===== config.mk =====
export PLATFORM = asap7
export DESIGN_NAME = spec_ras
export DESIGN_NICKNAME = d
export VERILOG_FILES = /design/src/rtl/spec_ras.sv
export SDC_FILE = /design/constraint.sdc
export NUM_CORES = 1
export LEC_CHECK = 0
export BUFFER_PORTS_ARGS = -buffer_cell BUFx2_ASAP7_75t_R
export CAP_MARGIN = 20
export CORE_ASPECT_RATIO = 1.75
export CORE_MARGIN = 1
export CORE_UTILIZATION = 65
export CORNER = WC
export DETAILED_ROUTE_END_ITERATION = 6
export PLACE_DENSITY = 0.86
export SLEW_MARGIN = 5
export SYNTH_ARGS = -nofsm -noshare
export SYNTH_HDL_FRONTEND = slang
export SYNTH_SLANG_ARGS = --single-unit

===== constraint.sdc =====
# times in ps, capacitances in fF
create_clock -name clk_i -period 695 [get_ports clk_i]
set_input_delay 69.5 -clock clk_i [delete_from_list [all_inputs] [get_ports clk_i]]
set_output_delay 69.5 -clock clk_i [all_outputs]
set_load 2 [all_outputs]

===== src/rtl/spec_ras.sv =====
// Return address stack for the branch predictor.
// Circular buffer of DATA_DEPTH entries. tos_q points at the current top
// entry and cnt_q holds the occupancy. A push into a full stack overwrites
// the oldest entry and sets a sticky overflow flag. Checkpoint outputs are
// the pointer and count; restore_i reloads them after a mispredict.
// Per-cycle priority: reset > flush > restore > push/pop.
module spec_ras #(
   parameter int DATA_WIDTH = 64,
   parameter int DATA_DEPTH = 8,
   localparam int PTR_W = $clog2(DATA_DEPTH),
   localparam int CNT_W = $clog2(DATA_DEPTH + 1)
) (
   input  logic                  clk_i,
   input  logic                  rst_ni,
   input  logic                  bp_flush_i,
   input  logic                  ras_push_i,
   input  logic                  ras_pop_i,
   input  logic [DATA_WIDTH-1:0] ras_data_i,
   input  logic                  restore_i,
   input  logic [PTR_W-1:0]      restore_ptr_i,
   input  logic [CNT_W-1:0]      restore_cnt_i,
   output logic [PTR_W-1:0]      ckpt_ptr_o,
   output logic [CNT_W-1:0]      ckpt_cnt_o,
   output logic                  ras_data_vld_o,
   output logic [DATA_WIDTH-1:0] ras_data_o,
   output logic                  ras_full_o,
   output logic                  ras_ovf_o
);

   localparam logic [CNT_W-1:0] DEPTH_C = CNT_W'(DATA_DEPTH);

   logic [DATA_WIDTH-1:0] mem_q [DATA_DEPTH];
   logic [PTR_W-1:0]      tos_q, tos_d;
   logic [CNT_W-1:0]      cnt_q, cnt_d;
   logic                  ovf_q, ovf_d;
   logic                  mem_we;
   logic [PTR_W-1:0]      mem_waddr;
   logic                  empty;

   assign empty = (cnt_q == '0);

   // Next-state and memory write selection, highest priority request wins.
   always_comb begin
      tos_d     = tos_q;
      cnt_d     = cnt_q;
      ovf_d     = ovf_q;
      mem_we    = 1'b0;
      mem_waddr = tos_q;
      if (bp_flush_i) begin
         tos_d = '0;
         cnt_d = '0;
         ovf_d = 1'b0;
      end else if (restore_i) begin
         tos_d = restore_ptr_i;
         cnt_d = (restore_cnt_i > DEPTH_C) ? DEPTH_C : restore_cnt_i;
      end else if (ras_push_i && ras_pop_i && !empty) begin
         // Return immediately followed by a call: replace the top in place.
         mem_we    = 1'b1;
         mem_waddr = tos_q;
      end else if (ras_push_i) begin
         tos_d     = tos_q + 1'b1;
         mem_we    = 1'b1;
         mem_waddr = tos_q + 1'b1;
         if (cnt_q == DEPTH_C) begin
            ovf_d = 1'b1;
         end else begin
            cnt_d = cnt_q + 1'b1;
         end
      end else if (ras_pop_i && !empty) begin
         tos_d = tos_q - 1'b1;
         cnt_d = cnt_q - 1'b1;
      end
   end

   // Pointer, count and sticky overflow registers with synchronous reset.
   always_ff @(posedge clk_i) begin
      if (!rst_ni) begin
         tos_q <= '0;
         cnt_q <= '0;
         ovf_q <= 1'b0;
      end else begin
         tos_q <= tos_d;
         cnt_q <= cnt_d;
         ovf_q <= ovf_d;
      end
   end

   // Entry storage; not reset, but writes are blocked while reset is held.
   always_ff @(posedge clk_i) begin
      if (rst_ni && mem_we) begin
         mem_q[mem_waddr] <= ras_data_i;
      end
   end

   assign ras_data_vld_o = !empty;
   assign ras_full_o     = (cnt_q == DEPTH_C);
   assign ras_data_o     = empty ? '0 : mem_q[tos_q];
   assign ras_ovf_o      = ovf_q;
   assign ckpt_ptr_o     = tos_q;
   assign ckpt_cnt_o     = cnt_q;

endmodule


---- Yosys cells after proc, flatten, opt, wreduce, memory -nomap -nowiden ----
Memory sizes are Yosys's and may differ from the RTL's. A register that Yosys moved wholly into a read port is not among the register bits.
Index checks and enable logic that the tools add are counted.
cells by class
  equal/unequal tests ..................... 3
  bitwise operators ....................... 3
  magnitude comparators ................... 1
  add/sub/neg operators ................... 4
  reductions and logical operators ........ 11
  mux-type cells .......................... 23
operator list
  operator                                                             count
  64-bit two-way mux                                                   1
  3-bit two-way mux                                                    10
  4-bit two-way mux                                                    6
  1-bit two-way mux                                                    6
  4-bit by 1-bit adder with 4-bit output (second input constant)       1
  4-bit == test (second input constant)                                1
  4-bit greater-than comparator (second input constant)                1
  1-bit logical AND                                                    4
  4-bit logical NOT                                                    1
  4-bit AND reduction                                                  1
  4-bit by 1-bit subtractor with 4-bit output (second input constant)  1
  3-bit by 1-bit adder with 3-bit output (second input constant)       1
  3-bit inequality test (second input constant)                        1
  1-bit inverter                                                       3
  3-bit AND reduction                                                  1
  3-bit nonzero test                                                   1
  3-bit by 1-bit subtractor with 3-bit output (second input constant)  1
  2-bit inequality test (second input constant)                        1
  2-bit AND reduction                                                  1
  2-bit OR reduction                                                   1
  1-bit logical NOT                                                    1
word-level totals
  memories ................................ 1
  logic and storage cells ................. 49
  output and inout bits ................... 74
  flip-flop bits (word level) ............. 8
  bits in writable memories ............... 512
  bits of input ports ..................... 77
memory list
  memory  words  width  rd ports  clocked after memory_dff  wr ports  RTL line  RTL
  mem_q   8      64     1         1                         1         32        logic [DATA_WIDTH-1:0] mem_q [DATA_DEPTH];

---- Depth between registers and ports, before layout ----
Gate-level depths: netlist of run 1.
  word-level depth ........................ 9
  mapped depth ............................ 9
  gate-level depth less buffers ........... 6

---- Least setup slack after synthesis of run 1 ----
No wires, ideal clock.
  path type ............................... reg2reg
  start ................................... reg cnt_q[0], in the netlist ckpt_cnt_o[0]
  end ..................................... mem mem_q[2][43]
  setup slack ............................. 206.1 ps
  clock period less this slack ............ 488.9 ps
  path buffers ............................ 3
  required time ........................... 666.8 ps
  arrival ................................. 460.7 ps
  stages on the path, launching flop included .. 9
  cells stage by stage .................... DFFHQNx1 -> AND4x1 -> BUFx3 -> OR3x2 -> AND5x2 -> BUFx4f -> BUFx3 -> AND4x1 -> AO21x2
on the way
  cells in the longest elaborated chain, start to end .. 9
RTL lines
  what                                     RTL line  RTL
  start: declaration                       34        logic [CNT_W-1:0] cnt_q, cnt_d;
  start signal: assignment                 83        cnt_q <= cnt_d;
  4-bit logical NOT *                      40        assign empty = (cnt_q == '0);
  1-bit logical NOT *                      56        end else if (ras_push_i && ras_pop_i && !empty) begin
  1-bit logical AND *                      56
  1-bit two-way mux                        56
  1-bit two-way mux                        53        end else if (restore_i) begin
  1-bit two-way mux                        49        if (bp_flush_i) begin
  1-bit logical AND                        90        if (rst_ni && mem_we) begin
  1-bit two-way mux                        90
  1-bit two-way mux (implied by the code)  91        mem_q[mem_waddr] <= ras_data_i;
  end: declaration                         32
Every way passes the cells marked *; elsewhere a longest branch is shown, timed or not.

==> results.txt, run 1 <==
- The run finished, with violations left.
- Violations in the final reports: setup timing
- In the post-synthesis netlist, the biggest area contributors are DFFHQNx1_ASAP7_75t_R 39%, OA211x2_ASAP7_75t_R 7.9%, NAND2x1_ASAP7_75t_R 7.3%.
* Synthesized net count: 3180
* Horizontal die dimension: 20.5 microns
- Synthesis produced 3102 cells.
- STA classifies the critical path startpoint as a flip-flop.
* Number of violations reported at the end of detailed-routing iteration 0: 800
- Total area of multi-input combinational cells: 193 sq um
- Critical-path top delay cell: DFFHQNx3_ASAP7_75t_R
- Largest net degree at the start of global routing: 129
- Synth Cell Area: 390 sq um
- Synthesized flop and latch total: 523
* Count of yosys warnings during synthesis: 1
- Setup slack on the critical path of the routed design comes to -5.27 ps.
- Area growth syn-to-layout: 3.85%
- The worst setup path is captured at a primary output.
* Most common flop cell mapped by yosys: DFFHQNx1_ASAP7_75t_R
- Fill cells in the final layout number 2900.
- The count of final max-slew check failures is 0.
- Number of distinct library cells after synthesis: 35
- Syn_area_per_cell: 0.126 sq um
- Root Driver: BUFx8_ASAP7_75t_R
- For this run, the register share of the synthesized area comes to 0.391.
- Final antenna diode count: 0
- Total vias in the final route: 29000
* TritonCTS Buffers: 26
- TritonCTS built the clock tree.
- Maximum vdd drop: 2.15 mV
- Buffers placed on the I/O ports in this run total 150.
- Detailed placement finished with a half-perimeter wire length of 5490 microns.
- The clock passes through at most 3 buffers.
- Setup repair after global routing missed its margin: yes
- Drt total wl: 9340 microns
- In the synthesized netlist, the cells that appear most often are 523 x DFFHQNx1_ASAP7_75t_R, 400 x INVx1_ASAP7_75t_R, 336 x BUFx2_ASAP7_75t_R.
* Final Hold Fails: 0
* Hold Path Class: input port to flip-flop
- The completed layout was analyzed and its total power is around 1.9 mW.
* Top-area cell type share of the netlist area: 0.391
- Highest cell delay on the worst timing path: 139 ps
* Routed wire per std cell: 2.82 microns
* Drt pass-1 iters: 4
- Max-cap violations in this run came to 0.
- Arrival time of data at the critical path endpoint: about 630 ps
* Number of top-level design ports: 151
* Number of buffers inserted by post-CTS setup repair: 0
* Overall die height: 34.4 microns
- Fraction of the mapped netlist area in compound gates: 0.287
- Chain of cells forming the critical path: BUFx8, OA211x2, OR3x1, AND3x1, BUFx2
* Total power density per cell area: about 4700 mW/mm^2
- Fraction of final layout cells sized beyond drive strength 1: 0.351
* Die Footprint: 706 sq um
* Combinational family with the most area after synthesis: compound AO/OA/AOI/OAI gates
- Row count: 119
- Overall fraction of global-route tracks in use: 0.155
- The first global-routing pass estimated 14100 microns of wire.
- DRC violations left: 0
* Count leader, synth: DFFHQNx1_ASAP7_75t_R
* Worst max-slew margin expressed relative to the limit: 0.143
* Total setup violations reported at the end of the flow: 7
* Clock latency on the worst-skew pair: 142 ps
- The count of nets left with antenna violations once routing finished came out at 0.
- Max FO, Critical Path: 88
- Transition time at the pin with the least slew margin: 274 ps
- Clock transition at the register clock pins on the worst setup and hold paths after CTS: 30 ps
- In this run the number of H-tree levels came out at 1.
* Starting density of the core: 0.657
- Data on the critical path is required at its endpoint by 626 ps.
* Combined flip-flop and latch cell area: 153 sq um
- The region available for standard cell placement spans 593 sq um.
- In the final design database the tool counted ~3100 nets.
* Total global routing overflow: 0
- Of the total synthesized cell area, the portion taken by full adders, half adders and majority gates is 0.000523.
- The worst setup path is of the flip-flop to primary output kind.
* Simple-gate share of the synthesized area: 0.204
- After layout, the minimum clock period comes to between 700 and 800 ps.
- Using the TritonRoute via totals, the vias-per-cell ratio works out to 8.74.
* Total leakage power: approximately 5000 nW
- Cell taking the most area after synthesis: DFFHQNx1_ASAP7_75t_R
- Xor and xnor area share after synthesis: 0.00206
- Via count of the first global-routing pass: 26600
- On the final layout, the worst clock skew is 16.1 ps.
- Pre-CTS WS: between 90 and 100 ps
* Number of clock sinks: about 520
- The congestion estimate from routability-driven global placement came to approximately 0.57.
* Final worst-path cycle share: 1.01
- In the synthesized netlist the async set-or-reset flop fraction comes to 0.
- Maximum achievable frequency: 1430 MHz
where the power goes:
part | switching [mW] | total, mW | internal (mW)
registers | 0.0596 | 0.964 | 0.903
clock network | 0.238 | 0.484 | 0.246
logic | 0.220 | 0.472 | 0.248
total | 0.518 | 1.92 | 1.40
per-stage QoR:
step	utilization	hold slack, ps	area [sq um]	setup TNS, ps	instances
detailed placement	0.654	82.0	388	0	3194
floorplan	-	79.5	390	0	3102
global route	0.682	0.208	405	-154	3316
global placement	0.654	81.1	388	0	3194
finish	0.682	3.65	405	-15.7	3316
CTS	0.681	0.105	404	0	3312
per-layer routing:
layer / vias up / wire length, microns / GRT usage
M1: 10500 / - / -
M2: 15700 / 2690 / 0.319
M6: 0 / 0 / 0
M5: 0 / 269 / 0.0303
M3: 2514 / 5160 / 0.368
M4: 251 / 1230 / 0.0263
M7: - / 0 / 0
sequential cells by signal, summed over array words and instances, names as in the netlist, named ones only:
signal	cells
ras_ovf_o	1
ckpt_cnt_o	4
mem_q	512
ckpt_ptr_o	3
layout make-up:
type                    instances  share of cell area
clock buffers                  41              0.0256
well taps                     238              0.0171
multi-input cells            1812               0.476
inverters                     402              0.0442
repair buffers                293              0.0592
clock inverters                 7             0.00140
flip-flops and latches        523               0.377
kinds of logic (layout without fill, tap and decap cells):
group	after synthesis	in the layout
adder cells (fa/ha/maj)	1	1
AO/OA/AOI/OAI	926	926
XOR/XNOR	5	5
flip-flops	523	523
AND/OR/NAND/NOR	880	880
buffers and inverters	767	743
worst max-delay path: cells and delay by family (launching register included):
| kind | cells | cell delay [ps] |
|---|---|---|
| flip-flops | 1 | 139 |
| AO/OA/AOI/OAI | 1 | 93 |
| AND/OR/NAND/NOR | 2 | 78 |
| buffers and inverters | 2 | 118 |
worst paths after layout:
kind	from	end	slack [ps]	cells past startpoint
min	ras_data_i[5]	mem_q[4][5]$_DFFE_PP_	4	4
min reg2reg	mem_q[4][14]$_DFFE_PP_	mem_q[4][14]$_DFFE_PP_	81	1
max	flip-flop	ras_data_o[31]	-5	5
max reg2reg	ckpt_cnt_o[0]$_SDFFE_PP0P_	mem_q[6][42]$_DFFE_PP_	98	6
layout by cell type, fill, tap and decap left out, types with 4 or more instances in the layout:
master | synthesis | final
BUFx2_ASAP7_75t_R | 336 | 248
OR4x1_ASAP7_75t_R | 4 | 4
AO21x1_ASAP7_75t_R | 79 | 76
OR3x1_ASAP7_75t_R | 265 | 265
OA211x2_ASAP7_75t_R | 263 | 263
BUFx4f_ASAP7_75t_R | 1 | 5
OA21x2_ASAP7_75t_R | 257 | 257
AOI211x1_ASAP7_75t_R | 64 | 64
DFFHQNx3_ASAP7_75t_R | 0 | 4
AND3x1_ASAP7_75t_R | 136 | 136
AO21x2_ASAP7_75t_R | 120 | 123
BUFx10_ASAP7_75t_R | 0 | 5
AO211x2_ASAP7_75t_R | 65 | 65
INVx3_ASAP7_75t_R | 0 | 6
INVx1_ASAP7_75t_R | 400 | 395
BUFx6f_ASAP7_75t_R | 3 | 15
BUFx3_ASAP7_75t_R | 25 | 14
BUFx5_ASAP7_75t_R | 0 | 16
AOI21x1_ASAP7_75t_R | 68 | 68
BUFx8_ASAP7_75t_R | 0 | 4
OR2x2_ASAP7_75t_R | 4 | 4
OAI21x1_ASAP7_75t_R | 4 | 4
NAND2x1_ASAP7_75t_R | 325 | 325
NOR2x1_ASAP7_75t_R | 8 | 8
BUFx16f_ASAP7_75t_R | 0 | 24
XNOR2x2_ASAP7_75t_R | 4 | 4
AND4x1_ASAP7_75t_R | 130 | 129
DFFHQNx1_ASAP7_75t_R | 523 | 519
what timing repair did:
action                                  4_1_cts  5_1_grt
gates resized for setup                       8       13
endpoints found under the setup margin       23       64
pin swaps                                     0        0
hold buffers                                 70        4
endpoints found under the hold margin       302        4
Note: power is estimated with default switching activity, not from simulation.
==> inputs of run 2 (changes only) <==
--- a/config.mk
+++ b/config.mk
@@ -5,6 +5,7 @@
 export SDC_FILE = /design/constraint.sdc
 export NUM_CORES = 1
 export LEC_CHECK = 0
+export ABC_AREA = 1
 export BUFFER_PORTS_ARGS = -buffer_cell BUFx2_ASAP7_75t_R
 export CAP_MARGIN = 20
 export CORE_ASPECT_RATIO = 1.75
@@ -12,7 +13,7 @@
 export CORE_UTILIZATION = 65
 export CORNER = WC
 export DETAILED_ROUTE_END_ITERATION = 6
-export PLACE_DENSITY = 0.86
+export PLACE_DENSITY = 0.85
 export SLEW_MARGIN = 5
 export SYNTH_ARGS = -nofsm -noshare
 export SYNTH_HDL_FRONTEND = slang
==> run 2 against run 1 <==
  * The run now ends clean
  * Hold slack improved by 9.3 ps
  * First-iteration DRC count decreased by 27%
  * Synthesized cell count increased by 22%
  * Clock power about the same
  * Non-clock buffer count grew 85
  * Worst setup slack improved by 13 ps
  * Cell count up 23%
  * Die area is 19% higher
  * Clock skew shrank 1.5 ps
  * Critical path type unchanged
==> results.txt, run 2 <==
- Outcome: completed
- Most common flop cell mapped by yosys: DFFHQNx1_ASAP7_75t_R
- The number of endpoints with negative hold slack in the final report is 0 (unchanged).
- The net switching fraction of the power was 0.320 (+0.0503).
- Seq/Total Area, Yosys: 0.323 (-0.0684)
- Combinational fraction of design power: 0.289 (+0.043)
- The number of antenna diodes was 0 (unchanged).
* Worst endpoint required time: 626 ps (about the same)
* Setup repair after global routing missed its margin: no
- The count of final max-slew check failures is 0 (unchanged).
- Clock transition at the register clock pins on the worst setup and hold paths after CTS: 26 ps (-3 ps)
- The count of distinct cell types in the synthesized netlist is 27 (-23%).
- The effective utilization at floorplan was 0.656 (-0.000734).
- The worst setup path is captured at a primary output.
- The number of nets in the final layout is 3877 (+24%).
- Number of buffers on the longest clock path: 3 (unchanged)
* Flip-flop count of the largest register, all copies and words added: 512 (unchanged)
- The final-layout worst hold slack was 13.0 ps (+9.30 ps).
- The highest fanout seen on the critical path came to 70 (-20%).
* Area growth syn-to-layout: 3.66%
- The total CTS buffers came to 27 (+3.8%).
- Type of the setup path with the least slack: flip-flop to primary output
- Clock latency on the worst-skew pair: 144 ps (+2 ps)
- The async set-or-reset flop fraction in the synthesized netlist came to 0 (unchanged).
- Total leakage power: 5280 nW (+5.6%)
- Final worst-path cycle share: 0.989 (-0.0186)
- Summed over all instances, the cell type with the most area after synthesis is DFFHQNx1_ASAP7_75t_R.
* Row count: 131 (+10%)
- The weighted congestion reported at the end of routability-driven placement was 0.564 (-1.3%).
- Number of I/O port buffers: 150 (unchanged)
- The number of global-route vias before repair came to 30400 (+14%).
* Utilization after layout: 0.681 (-0.00199)
* Synthesized flop and latch total: 523 (unchanged)
- Yosys instantiated no cell more often than AO21x1_ASAP7_75t_R.
- The number of violations of the max-capacitance limit came to 0 (unchanged).
- Wire length on M3: 5620 microns (+9.0%)
- Share of power burned in the clock network: 0.244 (-0.008)
- Synth Cell Area: 473 sq um (+21%)
- The sink count of the clock tree is 523 (unchanged).
- The achievable clock frequency is 1450 MHz (+1.9%).
* Arrival time of data at the critical path endpoint: 618 ps (-13 ps)
- Total setup violations reported at the end of the flow: 0 (-7)
- Top cells by instance count after synthesis: 644 x AO21x1_ASAP7_75t_R, 535 x INVx1_ASAP7_75t_R, 527 x NAND2x1_ASAP7_75t_R
- The number of remaining DRC errors came to 0 (unchanged).
- The pin count of the biggest net entering global routing was 96 (-26%).
* Worst Setup Start Kind: flip-flop
- Top-area cell type share of the netlist area: 0.323 (-0.0684)
- The first-iteration detailed-routing DRC count was 588 (-27%).
- Total global routing overflow: 0 (unchanged)
* Synthesized net count: 3875 (+22%)
- Maximum vdd drop: 3.09 mV (+43%)
- Drt pass-1 iters: 5 (+1)
* Clock tree from TritonCTS: done
- Minimum period implied by the final worst setup slack: 687 ps (-12.9 ps)
- The library cell used most frequently in the layout, excluding fill and tap cells, is AO21x1_ASAP7_75t_R.
* Fraction of final layout cells sized beyond drive strength 1: 0.120 (-0.231)
- Placed instance count: 3956 (+24%)
- The final cell count without fillers came to 4079 (+23%).
- Number of top-level design ports: 151 (unchanged)
* Net switching component of the power: 632 uW (+22%)
- Worst max-slew margin expressed relative to the limit: 0.216 (+0.0731)
* Hold Path Class: input port to flip-flop
- The tree is rooted in a BUFx8_ASAP7_75t_R.
- The detailed-route wire length per cell is 2.45 microns (-13%).
- The post-synthesis area per instance came to 0.124 sq um (-0.97%).
- Ranking of synthesized cells by area: DFFHQNx1_ASAP7_75t_R 32%, NAND3x1_ASAP7_75t_R 18%, OAI21x1_ASAP7_75t_R 13%
- The total negative setup slack is 0 ps (+15.7 ps).
- Counting flops per register, the top entry is mem_q.
* Number of H-tree levels: 1 (unchanged)
- The number of nets still failing antenna checks after routing was 0 (unchanged).
- The core region area came to 720 sq um (+21%).
- Drt total wl: 10000 microns (+7.1%)
* Number of cells produced by synthesis: 3797 (+22%)
- The sequential fraction of design power was 0.467 (-0.035).
- Commonest non-fill, non-tap cells in the layout: 644 x AO21x1_ASAP7_75t_R, 530 x INVx1_ASAP7_75t_R, 527 x NAND2x1_ASAP7_75t_R
- Routed wl M4: 1040 microns (-15%)
- The measured slew at the worst slew-check pin came to 251 ps (-23.4 ps).
- The power density relative to cell area is 4030 mW/mm^2 (-15%).
* Total vias in the final route: 32300 (+11%)
- Overall die height: 37.7 microns (+9.5%)
- Horizontal die dimension: 22.4 microns (+9.1%)
- The detailed-routing wirelength on M2 is 3110 microns (+16%).
- Detailed Place HPWL: 6330 microns (+15%)
- The final worst clock skew was 14.6 ps (-1.55 ps).
- Die Footprint: 843 sq um (+19%)
- Overall fraction of global-route tracks in use: 0.140 (-0.0148)
- Wire length of the first global-routing pass: 15700 microns (+11%)
- The detailed-route vias per instance is 7.91 (-9.5%).
- Count of yosys warnings during synthesis: 1 (unchanged)
* Cell internal pwr: 1.34 mW (-4.3%)
==> run 2: changes by cell type in the layout (fill, tap and decap cells not counted), sizes merged, moves of 253 or more <==
| cell | change |
|---|---|
| OR3 | -265 |
| OA211 | -263 |
| NAND3 | +514 |
| AO21 | +445 |
| OA21 | -253 |
| OAI21 | +517 |
==> run 2: cell type report <==
cell class | instances | area (sq um)
clock buffers | 39 | 9.94
clock inverters | 8 | 0.860
fillers | 3700 | 230
inverters | 540 | 24.4
multi-input cells | 2329 | 262
flip-flops and latches | 523 | 153
well taps | 262 | 7.64
repair buffers | 378 | 33.1
==> run 2: layer usage <==
layer  global-route usage  share of wire
M2                  0.298           0.31
M3                  0.333           0.56
M4                 0.0162           0.10
M5                 0.0228          0.022
M6                      0              0
M7                      0        0.00010
==> run 2: stage by stage <==
stage | power (mW) | setup WS [ps] | area, sq um
final | 1.98 | 7.65 | 490
after global routing | 2.03 | 1.04 | 490
after CTS | 1.97 | 0.405 | 489
after detailed placement | 1.51 | 49.4 | 473
after global placement | 1.50 | 62.3 | 473
after floorplan | 1.44 | 190 | 473
==> run 2: worst max-delay path, cell delays in order (launching register included) <==
cell and delay [ps]:
DFFHQNx3_ASAP7_75t_R 113, BUFx6f_ASAP7_75t_R 44, BUFx6f_ASAP7_75t_R 52, AO21x1_ASAP7_75t_R 60
AO21x1_ASAP7_75t_R 36, AO21x1_ASAP7_75t_R 38, AOI22x1_ASAP7_75t_R 28, BUFx2_ASAP7_75t_R 50
==> run 2: path summary, 6_finish.rpt <==
kind	slack [ps]	endpoint	cells after the start	from
worst max-delay path	8	ras_data_o[26]	7	flip-flop
worst min-delay path	13	flip-flop	5	rst_ni
worst max register to register	37	mem_q[0][51]$_DFFE_PP_	9	ckpt_cnt_o[2]$_SDFFE_PP0P_
worst min register to register	93	mem_q[3][9]$_DFFE_PP_	3	mem_q[3][9]$_DFFE_PP_
==> run 2: kinds of logic (layout without fill, tap and decap cells) <==
group | Yosys count | count (layout) | share of synthesized area
AOI/OAI and AO/OA | 1247 | 1247 | 0.272
xor gates and xnor gates | 5 | 5 | 0.00170
adders and majority gates | 1 | 1 | 0.000432
buffers and inverters | 945 | 965 | 0.124
DFF | 523 | 523 | 0.323
and+or+nand+nor | 1076 | 1076 | 0.279
==> run 2: power groups by stage <==
stage               clock, mW  sequential [mW]  combinational (mW)
floorplan                   0            0.940               0.497
global placement            0            0.946               0.554
detailed placement          0            0.948               0.559
CTS                     0.480            0.923               0.568
global route            0.499            0.928               0.598
finish                  0.482            0.923               0.570
==> run 2: what timing repair did <==
item	CTS	global route
hold buffers	73	0
resized for setup	5	8
gates cloned	0	1
endpoints found under the setup margin	6	46
setup buffers	0	2
endpoints found under the hold margin	516	0
==> inputs of run 3 (changes only) <==
==> constraint.sdc (replaced) <==
# times in ps, capacitances in fF
create_clock -name clk_i -period 820 [get_ports clk_i]
set_input_delay 82 -clock clk_i [delete_from_list [all_inputs] [get_ports clk_i]]
set_output_delay 82 -clock clk_i [all_outputs]
set_load 2 [all_outputs]
==> run 3 against run 2 <==
  * Register-to-register slack improved by 57 ps
  * Worst setup slack improved by 34 ps
  * First-iteration DRC count decreased by 9.5%
==> results.txt, run 3 (synthesis gave the netlist of run 2 again) <==
* Outcome: completed
* Arrival time of data at the critical path endpoint: 696 ps (+78 ps)
* Transition time at the pin with the least slew margin: 291 ps (+40.3 ps)
* Max FO, Critical Path: 48 (-31%)
- The library cell used most frequently in the layout, excluding fill and tap cells, is AO21x1_ASAP7_75t_R.
- DRC violations left: 0 (unchanged)
* Share of power burned in the clock network: 0.261 (+0.017)
- The final-layout worst hold slack is 4.63 ps (-8.32 ps).
- Setup slack on the worst flop-to-flop path: 94 ps (+57 ps)
- Final slew viol count: 0 (unchanged)
- The global-route congestion overflow total came to 0 (unchanged).
- Utilization after layout: 0.668 (-0.0126)
- Pre-CTS WS: 130 ps (+81.0 ps)
* Routed wl M4: 1060 microns (+1.7%)
- TritonCTS built the clock tree.
- The first-iteration detailed-routing DRC count came to 532 (-9.5%).
- The power density relative to cell area was 3520 mW/mm^2 (-13%).
- Number of H-tree levels: 1 (unchanged)
- Die Footprint: 843 sq um (unchanged)
* Final antenna diode count: 0 (unchanged)
- The maximum number of buffers from clock root to sink is 3 (unchanged).
- The count of buffers from port buffering came to 150 (unchanged).
- The total I/O pin count is 151 (unchanged).
- Via count of the first global-routing pass: 30000 (-1.3%)
- The detailed-route wire length is 9770 microns (-2.4%).
* Commonest non-fill, non-tap cells in the layout: 644 x AO21x1_ASAP7_75t_R, 530 x INVx1_ASAP7_75t_R, 527 x NAND2x1_ASAP7_75t_R
- Final Hold Fails: 0 (unchanged)
- In the finished design, the share of the clock period the worst path needs comes to 0.949.
* Type of the setup path with the least slack: flip-flop to primary output
- The internal power contribution came to 1.16 mW (-13%).
* Weighted congestion reported at the end of routability-driven placement: 0.554 (-1.8%)
- Layout Nets: 3774 (-2.7%)
- Horizontal die dimension: 22.4 microns (unchanged)
- Root Driver: BUFx8_ASAP7_75t_R
- Total vias in the final route: 31700 (-1.8%)
- Sum of internal, switching and leakage power: 1.69 mW (-14%)
* Total setup violations reported at the end of the flow: 0 (unchanged)
- Setup repair after global routing missed its margin: no
* Area growth syn-to-layout: 1.75%
- Hold Crit Depth: 3 (-2)
- The headroom to the max-slew limit was 0.0902 (-0.126).
- Minimum period implied by the final worst setup slack: 778 ps
- The number of violations of the max-capacitance limit came to 0 (unchanged).
- The pin count of the biggest net entering global routing is 87 (-9.4%).
- The number of flip-flops in the largest register was 512 (unchanged).
- Hold Path Class: input port to flip-flop
- Clock latency on the worst-skew pair: 146 ps (+2 ps)
- Wire length on M2: 3070 microns (-1.5%)
* Skew final: 18.4 ps (+3.80 ps)
* Total leakage power: 5080 nW (-3.8%)
- Sequential group share of total power: 0.463 (-0.004)
- Drt pass-1 iters: 6 (+1)
- The worst setup path is launched from a flip-flop.
* Kind of capture point of the worst setup path: primary output
* Overall die height: 37.7 microns (unchanged)
- The first-pass GRT wire length was 15400 microns (-1.8%).
- Net switching component of the power: 531 uW (-16%)
- Timing would allow up to 1280 MHz.
* Overall fraction of global-route tracks in use: 0.138 (-0.00290)
* Drt via density: 7.96 (+0.67%)
- The sink count of the clock tree is 523 (unchanged).
* TritonCTS Buffers: 26 (-3.7%)
* Row count: 131 (unchanged)
- The total negative setup slack came to 0 ps (unchanged).
- Net switching fraction of the power: 0.314 (-0.00628)
* Worst setup margin: 41.7 ps (+34.1 ps)
- Register with the most flip-flops: mem_q
- The effective utilization at floorplan was 0.656 (unchanged).
- The endpoint required time on the critical path is 738 ps (+113 ps).
- Final ANT Viol Nets: 0 (unchanged)
* Detailed Place HPWL: 5970 microns (-5.8%)
* Fraction of final layout cells sized beyond drive strength 1: 0.0963 (-0.0239)
- Number of cells traversed by the worst register-to-register path: 9 (unchanged)
* Combinational fraction of design power: 0.277 (-0.012)
- The core region area is 720 sq um (unchanged).
* Maximum vdd drop: 1.80 mV (-42%)
- The wire length on M3 came to 5380 microns (-4.3%).
* Routed wire per std cell: 2.46 microns (about the same)
- Clock transition at the register clock pins on the worst setup and hold paths after CTS: 28 ps (+2 ps)
[run 3: changes by cell type in the layout (fill, tap and decap cells not counted), moves of 2 or more]
cell,previous run,this run
BUFx24_ASAP7_75t_R,2,4
BUFx3_ASAP7_75t_R,30,20
BUFx2_ASAP7_75t_R,279,216
BUFx6f_ASAP7_75t_R,42,26
BUFx10_ASAP7_75t_R,2,5
BUFx5_ASAP7_75t_R,28,20
INVx3_ASAP7_75t_R,7,5
BUFx4f_ASAP7_75t_R,5,1
INVx4_ASAP7_75t_R,4,6
[run 3: metrics by stage]
step | area (sq um) | cells
finish | 481 | 3978
floorplan | 473 | 3797
global placement | 467 | 3900
CTS | 480 | 3971
global route | 481 | 3978
detailed placement | 467 | 3900
[run 3: repair_timing]
item | 4_1_cts | 5_1_grt
setup buffers | 0 | 0
hold buffers | 23 | 7
endpoints found under the hold margin | 95 | 17
setup endpoints to repair | 0 | 0
resized for setup | 0 | 0
[run 3: area by class of cell]
class	count	area, sq um
fill	3729	239
tap	262	7.64
inverter	540	24.1
clock buffer	43	11.5
clock inverter	5	0.365
timing repair buffer	276	23.2
sequential	523	153
multi-input combinational	2329	262
[run 3: per-layer routing]
| metal | part of all wire | track usage | vias up |
|---|---|---|---|
| M1 | - | - | 12100 |
| M2 | 0.31 | 0.295 | 17400 |
| M3 | 0.55 | 0.321 | 2030 |
| M4 | 0.11 | 0.0166 | 156 |
| M5 | 0.026 | 0.0263 | 2 |
| M6 | 0 | 0 | 2 |
| M7 | 0 | 0 | - |
[run 3: worst max-delay path, cell delays in order, from the launching register on]
cell                  delay, ps
DFFHQNx3_ASAP7_75t_R        153
INVx4_ASAP7_75t_R            82
BUFx6f_ASAP7_75t_R           70
AO21x1_ASAP7_75t_R           54
AO21x1_ASAP7_75t_R           34
AO21x1_ASAP7_75t_R           36
AOI22x1_ASAP7_75t_R          33
BUFx2_ASAP7_75t_R            48
[run 3: worst paths after layout]
kind	endpoint	from
worst min-delay path	mem_q[4][17]$_DFFE_PP_	ras_data_i[17]
worst max-delay path	ras_data_o[35]	flip-flop
worst min register to register	mem_q[3][25]$_DFFE_PP_	mem_q[3][25]$_DFFE_PP_
worst max register to register	mem_q[5][24]$_DFFE_PP_	ckpt_cnt_o[3]$_SDFFE_PP0P_
[run 3: power by group through the flow]
stage | sequential [mW] | combinational, mW | clock [mW]
floorplan | 0.797 | 0.421 | 0
global placement | 0.804 | 0.460 | 0
detailed placement | 0.806 | 0.465 | 0
CTS | 0.784 | 0.469 | 0.440
global route | 0.788 | 0.492 | 0.457
finish | 0.784 | 0.468 | 0.441
